`config.mk`:
```
export PLATFORM = ihp-sg13g2
export DESIGN_NAME = panda_dmem_arbiter_flat
export DESIGN_NICKNAME = d
export VERILOG_FILES = /design/src/rtl/panda_dmem_arbiter_if.sv /design/src/rtl/panda_dmem_arbiter.sv /design/src/flat_wrapper.sv
export SDC_FILE = /design/constraint.sdc
export NUM_CORES = 1
export LEC_CHECK = 0
export ABC_AREA = 1
export ABC_CLOCK_PERIOD_IN_PS = 1500
export BUFFER_PORTS_ARGS = -buffer_cell sg13g2_buf_2
export CORE_MARGIN = 20
export CORE_UTILIZATION = 37
export DETAILED_ROUTE_END_ITERATION = 12
export GPL_ROUTABILITY_DRIVEN = 0
export PLACE_DENSITY = 0.89
export SYNTH_ARGS = -nofsm -noshare
export SYNTH_HDL_FRONTEND = slang
export SYNTH_SLANG_ARGS = --single-unit
export TNS_END_PERCENT = 50
```
`constraint.sdc`:
```
create_clock -name clk_i -period 1.5 [get_ports clk_i]
set_input_delay 0.3 -clock clk_i [delete_from_list [all_inputs] [get_ports clk_i]]
set_output_delay 0.3 -clock clk_i [all_outputs]
set_load 0.01 [all_outputs]
```
`src/rtl/panda_dmem_arbiter_if.sv`:
```
// panda_dmem_arbiter_if: req/gnt/rvalid data-memory port shared by requesters and the memory side
//   req, addr[31:0], we[3:0], wdata[31:0] : request phase, driven by the master
//   gnt, rvalid, rdata[31:0]              : grant and response phase, driven by the slave
interface panda_dmem_arbiter_if;
  logic        req;
  logic [31:0] addr;
  logic [3:0]  we;
  logic [31:0] wdata;
  logic        gnt;
  logic        rvalid;
  logic [31:0] rdata;
  modport master (output req, addr, we, wdata, input gnt, rvalid, rdata);
  modport slave  (input req, addr, we, wdata, output gnt, rvalid, rdata);
endinterface

```
`src/rtl/panda_dmem_arbiter.sv`:
```
// panda_dmem_arbiter: shares one data-memory port between the core LSU (m0) and a debug/DMA master (m1)
//   clk_i, rst_i : clock, asynchronous active-high reset
//   m0, m1       : requester ports (slave side of the handshake)
//   mem          : memory port (master side of the handshake)
//   err_o        : sticky, memory response seen with no transaction outstanding
module panda_dmem_arbiter #(
  parameter bit PRIO_RR   = 1'b1,
  parameter int MAX_OUTST = 2
) (
  input  logic                        clk_i,
  input  logic                        rst_i,
  panda_dmem_arbiter_if.slave         m0,
  panda_dmem_arbiter_if.slave         m1,
  panda_dmem_arbiter_if.master        mem,
  output logic                        err_o
);
  localparam int PW = MAX_OUTST > 1 ? $clog2(MAX_OUTST) : 1;
  localparam int CW = $clog2(MAX_OUTST + 1);
  logic [MAX_OUTST-1:0] own_q;
  logic [PW-1:0]        wr_q, rd_q;
  logic [CW-1:0]        cnt_q;
  logic                 lock_q, sel_q, rr_q;
  logic                 sel, both, empty, head, pop, push, room, req;
  always_comb begin
    both  = m0.req & m1.req;
    empty = cnt_q == '0;
    head  = own_q[rd_q];
    pop   = ~rst_i & mem.rvalid & ~empty;
    // a response in the same cycle frees its slot for a new grant
    room  = (cnt_q < CW'(MAX_OUTST)) | pop;
    sel   = lock_q ? sel_q : both ? (PRIO_RR & rr_q) : m1.req;
    req   = ~rst_i & (lock_q | ((m0.req | m1.req) & room));
    push  = req & mem.gnt;
    mem.req    = req;
    mem.addr   = req ? (sel ? m1.addr  : m0.addr)  : '0;
    mem.we     = req ? (sel ? m1.we    : m0.we)    : '0;
    mem.wdata  = req ? (sel ? m1.wdata : m0.wdata) : '0;
    m0.gnt     = push & ~sel;
    m1.gnt     = push & sel;
    m0.rvalid  = pop & ~head;
    m1.rvalid  = pop & head;
    m0.rdata   = m0.rvalid ? mem.rdata : '0;
    m1.rdata   = m1.rvalid ? mem.rdata : '0;
  end
  always_ff @(posedge clk_i or posedge rst_i)
    if (rst_i) begin
      own_q  <= '0;
      wr_q   <= '0;
      rd_q   <= '0;
      cnt_q  <= '0;
      lock_q <= 1'b0;
      sel_q  <= 1'b0;
      rr_q   <= 1'b0;
      err_o  <= 1'b0;
    end else begin
      // a stalled request keeps its selection until the memory accepts it
      lock_q <= req & ~mem.gnt;
      sel_q  <= sel;
      if (push & both) rr_q <= ~sel;
      if (push) begin
        own_q[wr_q] <= sel;
        wr_q        <= wr_q == PW'(MAX_OUTST - 1) ? '0 : wr_q + 1'b1;
      end
      if (pop) rd_q <= rd_q == PW'(MAX_OUTST - 1) ? '0 : rd_q + 1'b1;
      cnt_q <= cnt_q + CW'(push) - CW'(pop);
      err_o <= err_o | (mem.rvalid & empty);
    end
endmodule

```
`src/flat_wrapper.sv`:
```
// flat-port wrapper written by rule: the top's interface ports become plain ports
module panda_dmem_arbiter_flat 
#(
  parameter bit PRIO_RR   = 1'b1,
  parameter int MAX_OUTST = 2
)
  (clk_i, rst_i, err_o, m0_req, m0_addr, m0_we, m0_wdata, m0_gnt, m0_rvalid, m0_rdata, m1_req, m1_addr, m1_we, m1_wdata, m1_gnt, m1_rvalid, m1_rdata, mem_req, mem_addr, mem_we, mem_wdata, mem_gnt, mem_rvalid, mem_rdata);
  panda_dmem_arbiter_if m0_i ();
  panda_dmem_arbiter_if m1_i ();
  panda_dmem_arbiter_if mem_i ();
  input  logic clk_i;
  input  logic rst_i;
  output logic err_o;
  input wire logic [$bits(m0_i.req)-1:0] m0_req;
  input wire logic [$bits(m0_i.addr)-1:0] m0_addr;
  input wire logic [$bits(m0_i.we)-1:0] m0_we;
  input wire logic [$bits(m0_i.wdata)-1:0] m0_wdata;
  output wire logic [$bits(m0_i.gnt)-1:0] m0_gnt;
  output wire logic [$bits(m0_i.rvalid)-1:0] m0_rvalid;
  output wire logic [$bits(m0_i.rdata)-1:0] m0_rdata;
  input wire logic [$bits(m1_i.req)-1:0] m1_req;
  input wire logic [$bits(m1_i.addr)-1:0] m1_addr;
  input wire logic [$bits(m1_i.we)-1:0] m1_we;
  input wire logic [$bits(m1_i.wdata)-1:0] m1_wdata;
  output wire logic [$bits(m1_i.gnt)-1:0] m1_gnt;
  output wire logic [$bits(m1_i.rvalid)-1:0] m1_rvalid;
  output wire logic [$bits(m1_i.rdata)-1:0] m1_rdata;
  output wire logic [$bits(mem_i.req)-1:0] mem_req;
  output wire logic [$bits(mem_i.addr)-1:0] mem_addr;
  output wire logic [$bits(mem_i.we)-1:0] mem_we;
  output wire logic [$bits(mem_i.wdata)-1:0] mem_wdata;
  input wire logic [$bits(mem_i.gnt)-1:0] mem_gnt;
  input wire logic [$bits(mem_i.rvalid)-1:0] mem_rvalid;
  input wire logic [$bits(mem_i.rdata)-1:0] mem_rdata;
  assign m0_i.req = m0_req;
  assign m0_i.addr = m0_addr;
  assign m0_i.we = m0_we;
  assign m0_i.wdata = m0_wdata;
  assign m0_gnt = m0_i.gnt;
  assign m0_rvalid = m0_i.rvalid;
  assign m0_rdata = m0_i.rdata;
  assign m1_i.req = m1_req;
  assign m1_i.addr = m1_addr;
  assign m1_i.we = m1_we;
  assign m1_i.wdata = m1_wdata;
  assign m1_gnt = m1_i.gnt;
  assign m1_rvalid = m1_i.rvalid;
  assign m1_rdata = m1_i.rdata;
  assign mem_req = mem_i.req;
  assign mem_addr = mem_i.addr;
  assign mem_we = mem_i.we;
  assign mem_wdata = mem_i.wdata;
  assign mem_i.gnt = mem_gnt;
  assign mem_i.rvalid = mem_rvalid;
  assign mem_i.rdata = mem_rdata;
  panda_dmem_arbiter #(.PRIO_RR(PRIO_RR), .MAX_OUTST(MAX_OUTST)) u_core (.clk_i(clk_i), .rst_i(rst_i), .m0(m0_i), .m1(m1_i), .mem(mem_i), .err_o(err_o));
endmodule
```
==> results of run 1 <==
layer usage:
metal   share of wire  vias up  track usage
Metal2           0.46     1735        0.303
Metal4          0.046        2      0.00461
Metal3           0.49      149        0.224
Metal1              -     1928            -
Metal5        0.00010        -            0
cell families (layout without fill, tap and decap cells):
group	count (synthesis)	count (layout)	share of synthesized area
simple gates	241	241	0.508
buf+inv	74	428	0.161
compound gates	69	69	0.176
flops	10	10	0.138
xor+xnor	3	3	0.0122
mux	1	1	0.00509
layout make-up:
cell class / count / area (um^2)
fill: 433 / 2220
timing repair buffer: 380 / 3630
sequential: 10 / 490
clock buffer: 3 / 43.5
inverter: 45 / 265
multi-input combinational: 314 / 2600
placed cells by master (no fill, tap or decap):
master / Yosys / final
nand2b_1: 4 / 4
nor2b_1: 1 / 1
nand3_1: 4 / 4
nand4_1: 5 / 5
buf_4: 6 / 15
nand2_1: 151 / 148
a21oi_1: 69 / 53
nor3_1: 1 / 1
buf_8: 1 / 12
xnor2_1: 2 / 2
nor2b_2: 1 / 1
nand2_2: 5 / 8
inv_4: 1 / 1
mux2_1: 1 / 1
nor2_1: 69 / 68
nor2_2: 0 / 1
inv_8: 1 / 1
dfrbpq_1: 10 / 10
a21oi_2: 0 / 16
buf_1: 0 / 30
buf_2: 22 / 326
xor2_1: 1 / 1
inv_1: 42 / 42
inv_2: 1 / 1
registers in the layout (all words and copies together) (netlist names):
signal and cells:
u_core.err_o 1, u_core.wr_q 1, u_core.lock_q 1, u_core.own_q 2, u_core.cnt_q 2, u_core.rd_q 1
u_core.rr_q 1, u_core.sel_q 1
worst reg2reg max path: cells and delay by family (launching register included):
family	cells	stage delay, ns
buf+inv	4	0.38
flops	1	0.19
simple gates	5	0.37
power by group through the flow:
| stage | clock (mW) | combinational (mW) | sequential, mW |
|---|---|---|---|
| global route | 0.136 | 1.76 | 0.534 |
| finish | 0.126 | 1.63 | 0.529 |
| floorplan | 0 | 0.735 | 0.519 |
| CTS | 0.128 | 1.50 | 0.524 |
| global placement | 0 | 1.42 | 0.527 |
| detailed placement | 0 | 1.47 | 0.528 |
how the worst max path moves through the flow:
stage	from	endpoint	cells after the start
detailed placement	m0_req	mem_wdata[31]	12
finish	m0_req	mem_wdata[16]	12
CTS	rst_i	mem_addr[4]	11
global placement	m0_req	mem_addr[2]	11
floorplan	rst_i	mem_addr[12]	10
global route	m0_req	mem_wdata[6]	12
per-stage QoR:
step / cells / setup WS [ns]
after floorplan: 398 / 0.274
after global placement: 734 / 0.0170
final: 752 / -0.0330
after CTS: 740 / -0.00348
after global routing: 752 / -0.111
after detailed placement: 737 / -0.0774
Yosys cell counts (2+ instances only):
cell | number | share of area
buf_2 | 22 | 0.056
nand2_2 | 5 | 0.015
xnor2_1 | 2 | 0.0082
nand3_1 | 4 | 0.010
dfrbpq_1 | 10 | 0.14
nor2_1 | 69 | 0.14
nand4_1 | 5 | 0.015
nand2b_1 | 4 | 0.010
nand2_1 | 151 | 0.31
inv_1 | 42 | 0.064
a21oi_1 | 69 | 0.18
buf_4 | 6 | 0.024
what timing repair did:
item,in CTS,in global routing
pin swaps,0,1
hold buffers,0,0
resized for setup,11,39
setup buffers,0,12
setup endpoints to repair,31,86
hold endpoints to repair,0,0
==> out/metrics.yaml, run 1 <==
ant_nets: 0
cts-buffers-inserted: 3
tns_ns: -0.197
cts_htree_levels: 1
power_density_mw_per_mm2: 325
ys.flop_type: "dfrbpq_1"
timing.max_slew.rel_slack: 0.940
postLayoutSetupSlackWorst_ns: -0.0330
min_path_type: "flop to flop"
synthCells: 398
wl_metal4_um: 916
n_antenna_cell: 0
cp.buffers_inverters: 7
synth_area_mm2: 0.00356
number_of_antenna_violations_at_the_first_check_in_global_routing: 0
internal_power_mw: 1.34
share_comb_of_total_power: 0.713
fp.dieArea_mm2: 0.0191
p_switching_uw: 950
grt_use_total: 0.130
ir_worst_vdd_mv: 6.24
cell_by_cell_trace_of_the_critical_path: "buf_2 > inv_1 > nor2_1 > nor3_1 > nor2b_1 > buf_8 > inv_4 > buf_4 > buf_4 > nand2_1 > a21oi_2 > buf_2"
grt_overflow: 0
clk_pin_slew_ns: 0.04
run_status: "finished with violations"
grt_start_max_net_pins: 9
cp.required_ns: 1.20
placed_cell_area_mm2: 0.00666
p_clk_frac: 0.055
initial_core_utilization: 0.385
critical_path_class: "input pin to output port"
period_needed_ns: 1.53
switching_share: 0.416
final.setup_skew_ns: 0.00249
number_of_max_fanout_violations_in_the_final_report: 0
iteration_0_drc_markers: 353
rsz_0062_raised_after_global_routing: "true"
setup_violations: 12
cp_max_fo: 8
postSynthRegisterBits: 10
cts_sinks: 10
min_delay_worst_endpoint: "u_core.err_o"
seq_power_share: 0.231
setup.reg_to_reg.worst_slack_ns: 0.45
route.detailed.vias_per_inst: 5.07
crit-reg2reg-capture: "u_core.own_q[0]"
synth-seq-area-share: 0.138
routedLengthmetal2_um: 9270
setup.worst_path.start_class: "input pin"
drcViolationCount: 0
clk_root_buffer_cell: "buf_4"
finish.net_count: 928
dpl.hpwl_um: 17500
final_hold_violation_count: 0
via_count: 3814
cap_viol_max_count: 0
first_pass_grt_wire_length_um: 27300
fin_total_pwr_mw: 2.29
final_util: 0.760
post_synthesis_to_final_layout_area_growth_pct: 97.4
hold_path.startpoint: "u_core.err_o"
critical_path.endpoint_type: "output port"
max_freq_mhz: 652
layout-drive-gt1-share: 0.508
num_rows: 25
timing.hold.worst_path_depth: 1
cpPeakStageDelay_ns: 0.11
number_of_cells_on_the_worst_reg_to_reg_path: 9
boundary_pins: 312
number_of_global_route_vias_before_repair: 3562
timing.critical_path.slowest_stage_cell: "nor3_1"
finalHoldWorstSlack_ns: 0.294
cell_type_group_with_the_largest_total_delay_on_the_critical_path: "buffers and inverters"
finalInstanceArea_mm2: 0.00703
leakage_nw: 205
metal3_routed_wl_um: 9800
cp.arrival_ns: 1.23
post_synthesis_cell_type_count: 21
worst_skew_pair.late_latency_ns: 0.16
die_y_um: 138
ys_warn_count: 1
die_width_um: 138
numPortBuffers: 311
syn-num-nets: 572
worstReg2RegStart: "u_core.rr_q"
syn_area_per_cell_um2: 8.95
cts_buffer_depth: 2
wl_per_cell_um: 26.6
maxSlewViolCount: 0
routed_wl_um: 20000
cts_tree: "built"
core_area_mm2: 0.00925
tap_cell_count: 0
final_min_period_over_clock_period: 1.02
violations: "negative setup slack"
worst-slew-pin-transition_ns: 0.149
detail_route.first_pass.iterations: 4
Power figures use the tool's default switching activity.
==> run 2, diff against run 1 <==
--- a/config.mk
+++ b/config.mk
@@ -8,10 +8,10 @@
 export ABC_AREA = 1
 export ABC_CLOCK_PERIOD_IN_PS = 1500
 export BUFFER_PORTS_ARGS = -buffer_cell sg13g2_buf_2
-export CORE_MARGIN = 20
 export CORE_UTILIZATION = 37
 export DETAILED_ROUTE_END_ITERATION = 12
 export GPL_ROUTABILITY_DRIVEN = 0
+export GPL_TIMING_DRIVEN = 0
 export PLACE_DENSITY = 0.89
 export SYNTH_ARGS = -nofsm -noshare
 export SYNTH_HDL_FRONTEND = slang
==> run 2 against run 1 <==
The run still ends with negative setup slack unresolved. Largest power group unchanged. Largest cell class unchanged. Utilization rose by 11 points. Combinational power is 26% higher. Routed wire length increased by 14%.
==> out/metrics.yaml, run 2 (synthesized netlist as in run 1, its figures left out) <==
run_status: "finished with violations"
violations: "negative setup slack"
max_freq_mhz: 651  # -0.26%
cts_tree: "built"
cap_viol_max_count: 0  # unchanged
cp.arrival_ns: 1.24  # about the same
timing.max_slew.rel_slack: 0.941  # about the same
fp.dieArea_mm2: 0.0177  # -7.1%
number_of_cells_on_the_worst_reg_to_reg_path: 10  # +1
cts_buffer_depth: 2  # unchanged
dpl.hpwl_um: 17200  # -2.0%
iteration_0_drc_markers: 526  # +49%
cts_htree_levels: 1  # unchanged
worstReg2RegStart: "u_core.cnt_q[1]"
grt_overflow: 0  # unchanged
timing.hold.worst_path_depth: 2  # +1
cts-buffers-inserted: 3  # unchanged
core_area_mm2: 0.00921  # -0.49%
layout-drive-gt1-share: 0.577  # +0.0689
crit-reg2reg-capture: "u_core.own_q[0]"
grt_start_max_net_pins: 9  # unchanged
cts_hold_repair.buffers: 0  # unchanged
postLayoutSetupSlackWorst_ns: -0.0370  # -0.00402 ns
num_rows: 25  # unchanged
finish.net_count: 956  # +3.0%
setup.reg_to_reg.worst_slack_ns: 0.41  # -0.04 ns
cp_max_fo: 8  # unchanged
period_needed_ns: 1.54  # +0.00402 ns
clk_pin_slew_ns: 0.04  # about the same
rsz_0062_raised_after_global_routing: "true"
min_delay_worst_endpoint: "u_core.own_q[1]"
mostFrequentLayoutCell: "buf_2"
wl_per_cell_um: 29.3  # +10%
final_hold_violation_count: 0  # unchanged
metal3_routed_wl_um: 10500  # +7.0%
critical_path_class: "input pin to output port"
n_antenna_cell: 0  # unchanged
post_synthesis_to_final_layout_area_growth_pct: 124
die_y_um: 133  # -3.6%
number_of_global_route_vias_before_repair: 3782  # +6.2%
maxSlewViolCount: 0  # unchanged
via_count: 4392  # +15%
cp.required_ns: 1.20  # about the same
placed_cell_area_mm2: 0.00660  # -0.87%
detail_route.first_pass.iterations: 5  # +1
hold_path.startpoint: "u_core.own_q[1]"
wl_metal4_um: 2260  # +150%
drcViolationCount: 0  # unchanged
tns_ns: -0.261  # -0.0642 ns
final_min_period_over_clock_period: 1.02  # +0.00268
reg_top3: "u_core.cnt_q x2, u_core.own_q x2"
numPortBuffers: 311  # unchanged
die_width_um: 133  # -3.6%
leakage_nw: 175  # -15%
final_cell_mix: "buf_2, nand2_1, nor2_1"
initial_core_utilization: 0.387  # +0.00190
power_density_mw_per_mm2: 342  # +5.2%
cts_sinks: 10  # unchanged
tap_cell_count: 0  # unchanged
ant_nets: 0  # unchanged
setup.worst_path.start_class: "input pin"
grt_use_total: 0.150  # +0.0195
number_of_max_fanout_violations_in_the_final_report: 0  # unchanged
final.setup_skew_ns: 0.00135  # -0.00114 ns
worstSetupStartpoint: "m0_req"
route.detailed.vias_per_inst: 5.63  # +11%
critical_path.endpoint_type: "output port"
setup_violations: 21  # +9
min_path_type: "flop to flop"
pre_cts_ws_ns: -0.491  # -0.414 ns
clk_root_buffer_cell: "buf_4"
routed_wl_um: 22800  # +14%
worst_skew_pair.late_latency_ns: 0.17  # about the same
number_of_antenna_violations_at_the_first_check_in_global_routing: 0  # unchanged
worst-slew-pin-transition_ns: 0.148  # -0.00171 ns
finalInstanceArea_mm2: 0.00798  # +14%
ir_worst_vdd_mv: 6.27  # +0.56%
first_pass_grt_wire_length_um: 29100  # +6.8%
boundary_pins: 312  # unchanged
routedLengthmetal2_um: 9970  # +7.6%
[run 2: cell types whose count changed in the layout (fill, tap and decap cells not counted), sizes merged]
cell,previous run,this run
buf,383,411
[run 2: worst max-delay path, stage by stage]
cell	delay [ns]
buf_2	0.06
inv_2	0.03
nor2_1	0.05
nor3_1	0.04
nor2b_1	0.06
buf_4	0.12
buf_2	0.10
buf_2	0.10
buf_8	0.09
nand2_1	0.07
a21oi_1	0.09
buf_2	0.11
[run 2: timing repair]
item | in CTS | in global routing
resized for setup | 98 | 74
pin swaps | 1 | 7
endpoints found under the setup margin | 133 | 121
hold endpoints to repair | 0 | 0
setup buffers | 30 | 17
[run 2: final cells by class]
cell class	instances	area, um^2
timing repair buffer	383	3950
multi-input combinational	314	2770
fill	327	1230
sequential	10	494
buffer	25	452
inverter	45	270
clock buffer	3	43.5
[run 2: worst max path at each step]
stage                     slack [ns]            end  cells after the start
after floorplan                 0.27   mem_addr[12]                     10
after global placement          0.02   mem_addr[13]                     12
after detailed placement       -0.49   mem_addr[20]                     15
after CTS                      -0.07   mem_addr[20]                     14
after global routing           -0.11  mem_wdata[21]                     12
final                          -0.04  mem_wdata[21]                     12
[run 2: metal layers]
layer / share of wire / vias up / GRT usage
Metal5: 0.0049 / - / 0
Metal3: 0.46 / 364 / 0.247
Metal2: 0.44 / 2018 / 0.364
Metal1: - / 1996 / -
Metal4: 0.099 / 14 / 0.00133
[run 2: through the flow]
stage                     std cells  hold WS [ns]   util  power [mW]
after global routing            780         0.320  0.866        2.87
after floorplan                 398         0.268      -        1.25
final                           780         0.295  0.866        2.73
after global placement          709         0.274  0.693        1.86
after detailed placement        739         0.281  0.717        1.96
after CTS                       770         0.294  0.803        2.38
[run 2: power breakdown]
| group | switching [mW] | internal (mW) |
|---|---|---|
| Sequential | 0.0424 | 0.494 |
| Combinational | 1.02 | 1.05 |
| Clock | 0.0573 | 0.0733 |
| Total | 1.12 | 1.61 |
==> run 3, diff against run 2 <==
--- a/config.mk
+++ b/config.mk
@@ -6,13 +6,13 @@
 export NUM_CORES = 1
 export LEC_CHECK = 0
 export ABC_AREA = 1
-export ABC_CLOCK_PERIOD_IN_PS = 1500
+export ABC_CLOCK_PERIOD_IN_PS = 1550
 export BUFFER_PORTS_ARGS = -buffer_cell sg13g2_buf_2
-export CORE_UTILIZATION = 37
+export CORE_UTILIZATION = 35
 export DETAILED_ROUTE_END_ITERATION = 12
 export GPL_ROUTABILITY_DRIVEN = 0
 export GPL_TIMING_DRIVEN = 0
-export PLACE_DENSITY = 0.89
+export PLACE_DENSITY = 0.84
 export SYNTH_ARGS = -nofsm -noshare
 export SYNTH_HDL_FRONTEND = slang
 export SYNTH_SLANG_ARGS = --single-unit
==> constraint.sdc (replaced) <==
create_clock -name clk_i -period 1.55 [get_ports clk_i]
set_input_delay 0.31 -clock clk_i [delete_from_list [all_inputs] [get_ports clk_i]]
set_output_delay 0.31 -clock clk_i [all_outputs]
set_load 0.01 [all_outputs]
==> run 3 against run 2 <==
The run now ends clean. Clock-buffer cell count unchanged. Critical endpoint is now mem_addr[27]. Sequential share of layout area grew 0.14 points. Largest cell class unchanged. Utilization shrank 8.1 points. Register-to-register slack gained 0.14 ns. Total power is 8.3% lower.
==> out/metrics.yaml, run 3 (synthesized netlist as in run 1, its figures left out) <==
run_status: "completed"
critical_path_class: "input pin to output port"
first_pass_grt_wire_length_um: 26900  # -7.7%
power_density_mw_per_mm2: 323  # -5.5%
leakage_nw: 211  # +20%
cts_tree: "built"
via_count: 4046  # -7.9%
internal_power_mw: 1.47  # -9.0%
cp.required_ns: 1.24  # +0.04 ns
switching_share: 0.413  # +0.00421
setup_violations: 0  # -100%
reg_top3: "u_core.cnt_q x2, u_core.own_q x2"
fin_total_pwr_mw: 2.50  # -8.3%
core_area_mm2: 0.00986  # +7.1%
number_of_global_route_vias_before_repair: 3772  # -0.26%
cts_hold_repair.buffers: 0  # unchanged
timing.max_slew.rel_slack: 0.944  # +0.00254
cts_buffer_depth: 2  # unchanged
cp.arrival_ns: 1.23  # about the same
iteration_0_drc_markers: 369  # -30%
final_min_period_over_clock_period: 0.991
maxSlewViolCount: 0  # unchanged
cp_max_fo: 8  # unchanged
rsz_0062_raised_after_global_routing: "true"
seq_power_share: 0.207  # +0.011
number_of_max_fanout_violations_in_the_final_report: 0  # unchanged
cap_viol_max_count: 0  # unchanged
clk_root_buffer_cell: "buf_4"
num_rows: 26  # +4.0%
initial_core_utilization: 0.361  # -0.0256
tns_ns: 0  # +0.261 ns
period_needed_ns: 1.54
layout-drive-gt1-share: 0.580  # +0.00264
finalHoldWorstSlack_ns: 0.287  # -0.00794 ns
postLayoutSetupSlackWorst_ns: 0.0145  # +0.0515 ns
ir_worst_vdd_mv: 6.78  # +8.1%
min_path_type: "flop to flop"
wl_per_cell_um: 27.0  # -7.7%
route.detailed.vias_per_inst: 5.23  # -7.0%
drcViolationCount: 0  # unchanged
final_hold_violation_count: 0  # unchanged
max_freq_mhz: 651
pre_cts_ws_ns: -0.569  # -0.0779 ns
tap_cell_count: 0  # unchanged
die_y_um: 136  # +2.1%
dpl.hpwl_um: 16900  # -1.6%
p_switching_mw: 1.03  # -7.4%
number_of_placed_cells_counting_well_taps: 740  # +0.14%
grt_start_max_net_pins: 9  # unchanged
layout.filler_cells: 460  # +41%
cts_sinks: 10  # unchanged
post_synthesis_to_final_layout_area_growth_pct: 117
share_comb_of_total_power: 0.742  # -0.014
die_width_um: 136  # +2.1%
final.setup_skew_ns: 0.00123  # -0.000118 ns
numPortBuffers: 311  # unchanged
worst_skew_pair.late_latency_ns: 0.17  # about the same
setup.worst_path.start_class: "input pin"
cts-buffers-inserted: 3  # unchanged
number_of_antenna_violations_at_the_first_check_in_global_routing: 0  # unchanged
final_cell_mix: "buf_2, nand2_1, nor2_1"
routed_wl_um: 20900  # -8.5%
clk_pin_slew_ns: 0.04  # about the same
worst-slew-pin-transition_ns: 0.141  # -0.00637 ns
mostFrequentLayoutCell: "buf_2"
grt_use_total: 0.132  # -0.0174
cts_htree_levels: 1  # unchanged
finish.net_count: 949  # -0.73%
p_clk_frac: 0.051  # +0.003
boundary_pins: 312  # unchanged
fp.dieArea_mm2: 0.0185  # +4.2%
grt_overflow: 0  # unchanged
critical_path.endpoint_type: "output port"
detail_route.first_pass.iterations: 5  # unchanged
ant_nets: 0  # unchanged
n_antenna_cell: 0  # unchanged
post_layout_nonfiller_instances: 773  # -0.90%
run 3: cell types whose count changed in the layout (fill, tap and decap cells not counted), sizes merged:
cell,previous run,this run
buf,411,404
run 3: final cells by class:
type / count / area [um^2] / area share
repair buffers: 373 / 3720 / 0.480
multi-input cells: 314 / 2790 / 0.360
flip-flops and latches: 10 / 490 / 0.0632
plain buffers: 28 / 437 / 0.0565
inverters: 45 / 265 / 0.0342
clock buffers: 3 / 43.5 / 0.00562
run 3: worst paths after layout:
check | startpoint | to | slack (ns) | depth (start not counted)
worst min-delay path | u_core.err_o | u_core.err_o | 0.29 | 1
worst max register to register | u_core.cnt_q[1] | u_core.cnt_q[0] | 0.55 | 8
worst max-delay path | m0_req | mem_addr[27] | 0.01 | 13
min in group asynchronous | rst_i | u_core.cnt_q[1] | 0.40 | 3
worst min register to register | u_core.err_o | u_core.err_o | 0.29 | 1
max in group asynchronous | rst_i | u_core.own_q[0] | 1.01 | 4
run 3: per-stage QoR:
step	utilization	instance area, um^2
floorplan	-	3560
detailed placement	0.670	6610
finish	0.786	7750
global placement	0.647	6380
CTS	0.707	6970
global route	0.786	7750
run 3: critical path: stages:
cell     delay [ns]
buf_2          0.06
inv_1          0.04
nor2_1         0.04
nor3_2         0.10
nor2b_2        0.05
buf_8          0.09
inv_4          0.04
buf_16         0.08
buf_8          0.07
buf_8          0.07
nand2_1        0.08
a21oi_2        0.08
buf_2          0.10
run 3: repair_timing:
action | in CTS | in global routing
gates resized for setup | 43 | 108
pin swaps | 1 | 4
setup endpoints to repair | 126 | 120
setup buffers | 20 | 14
endpoints found under the hold margin | 0 | 0
gates cloned | 0 | 0
run 3: power by group through the flow:
| stage | Clock [mW] | Combinational [mW] | Sequential (mW) |
|---|---|---|---|
| after floorplan | 0 | 0.711 | 0.502 |
| after global placement | 0 | 1.29 | 0.510 |
| after detailed placement | 0 | 1.39 | 0.511 |
| after CTS | 0.126 | 1.51 | 0.510 |
| after global routing | 0.138 | 1.99 | 0.524 |
| final | 0.128 | 1.86 | 0.517 |
run 3: per-layer routing:
metal,wire length [um],vias to the layer above,GRT usage
Metal5,15,-,0
Metal4,1290,4,0
Metal3,10100,224,0.234
Metal2,9450,1836,0.303
Metal1,-,1982,-
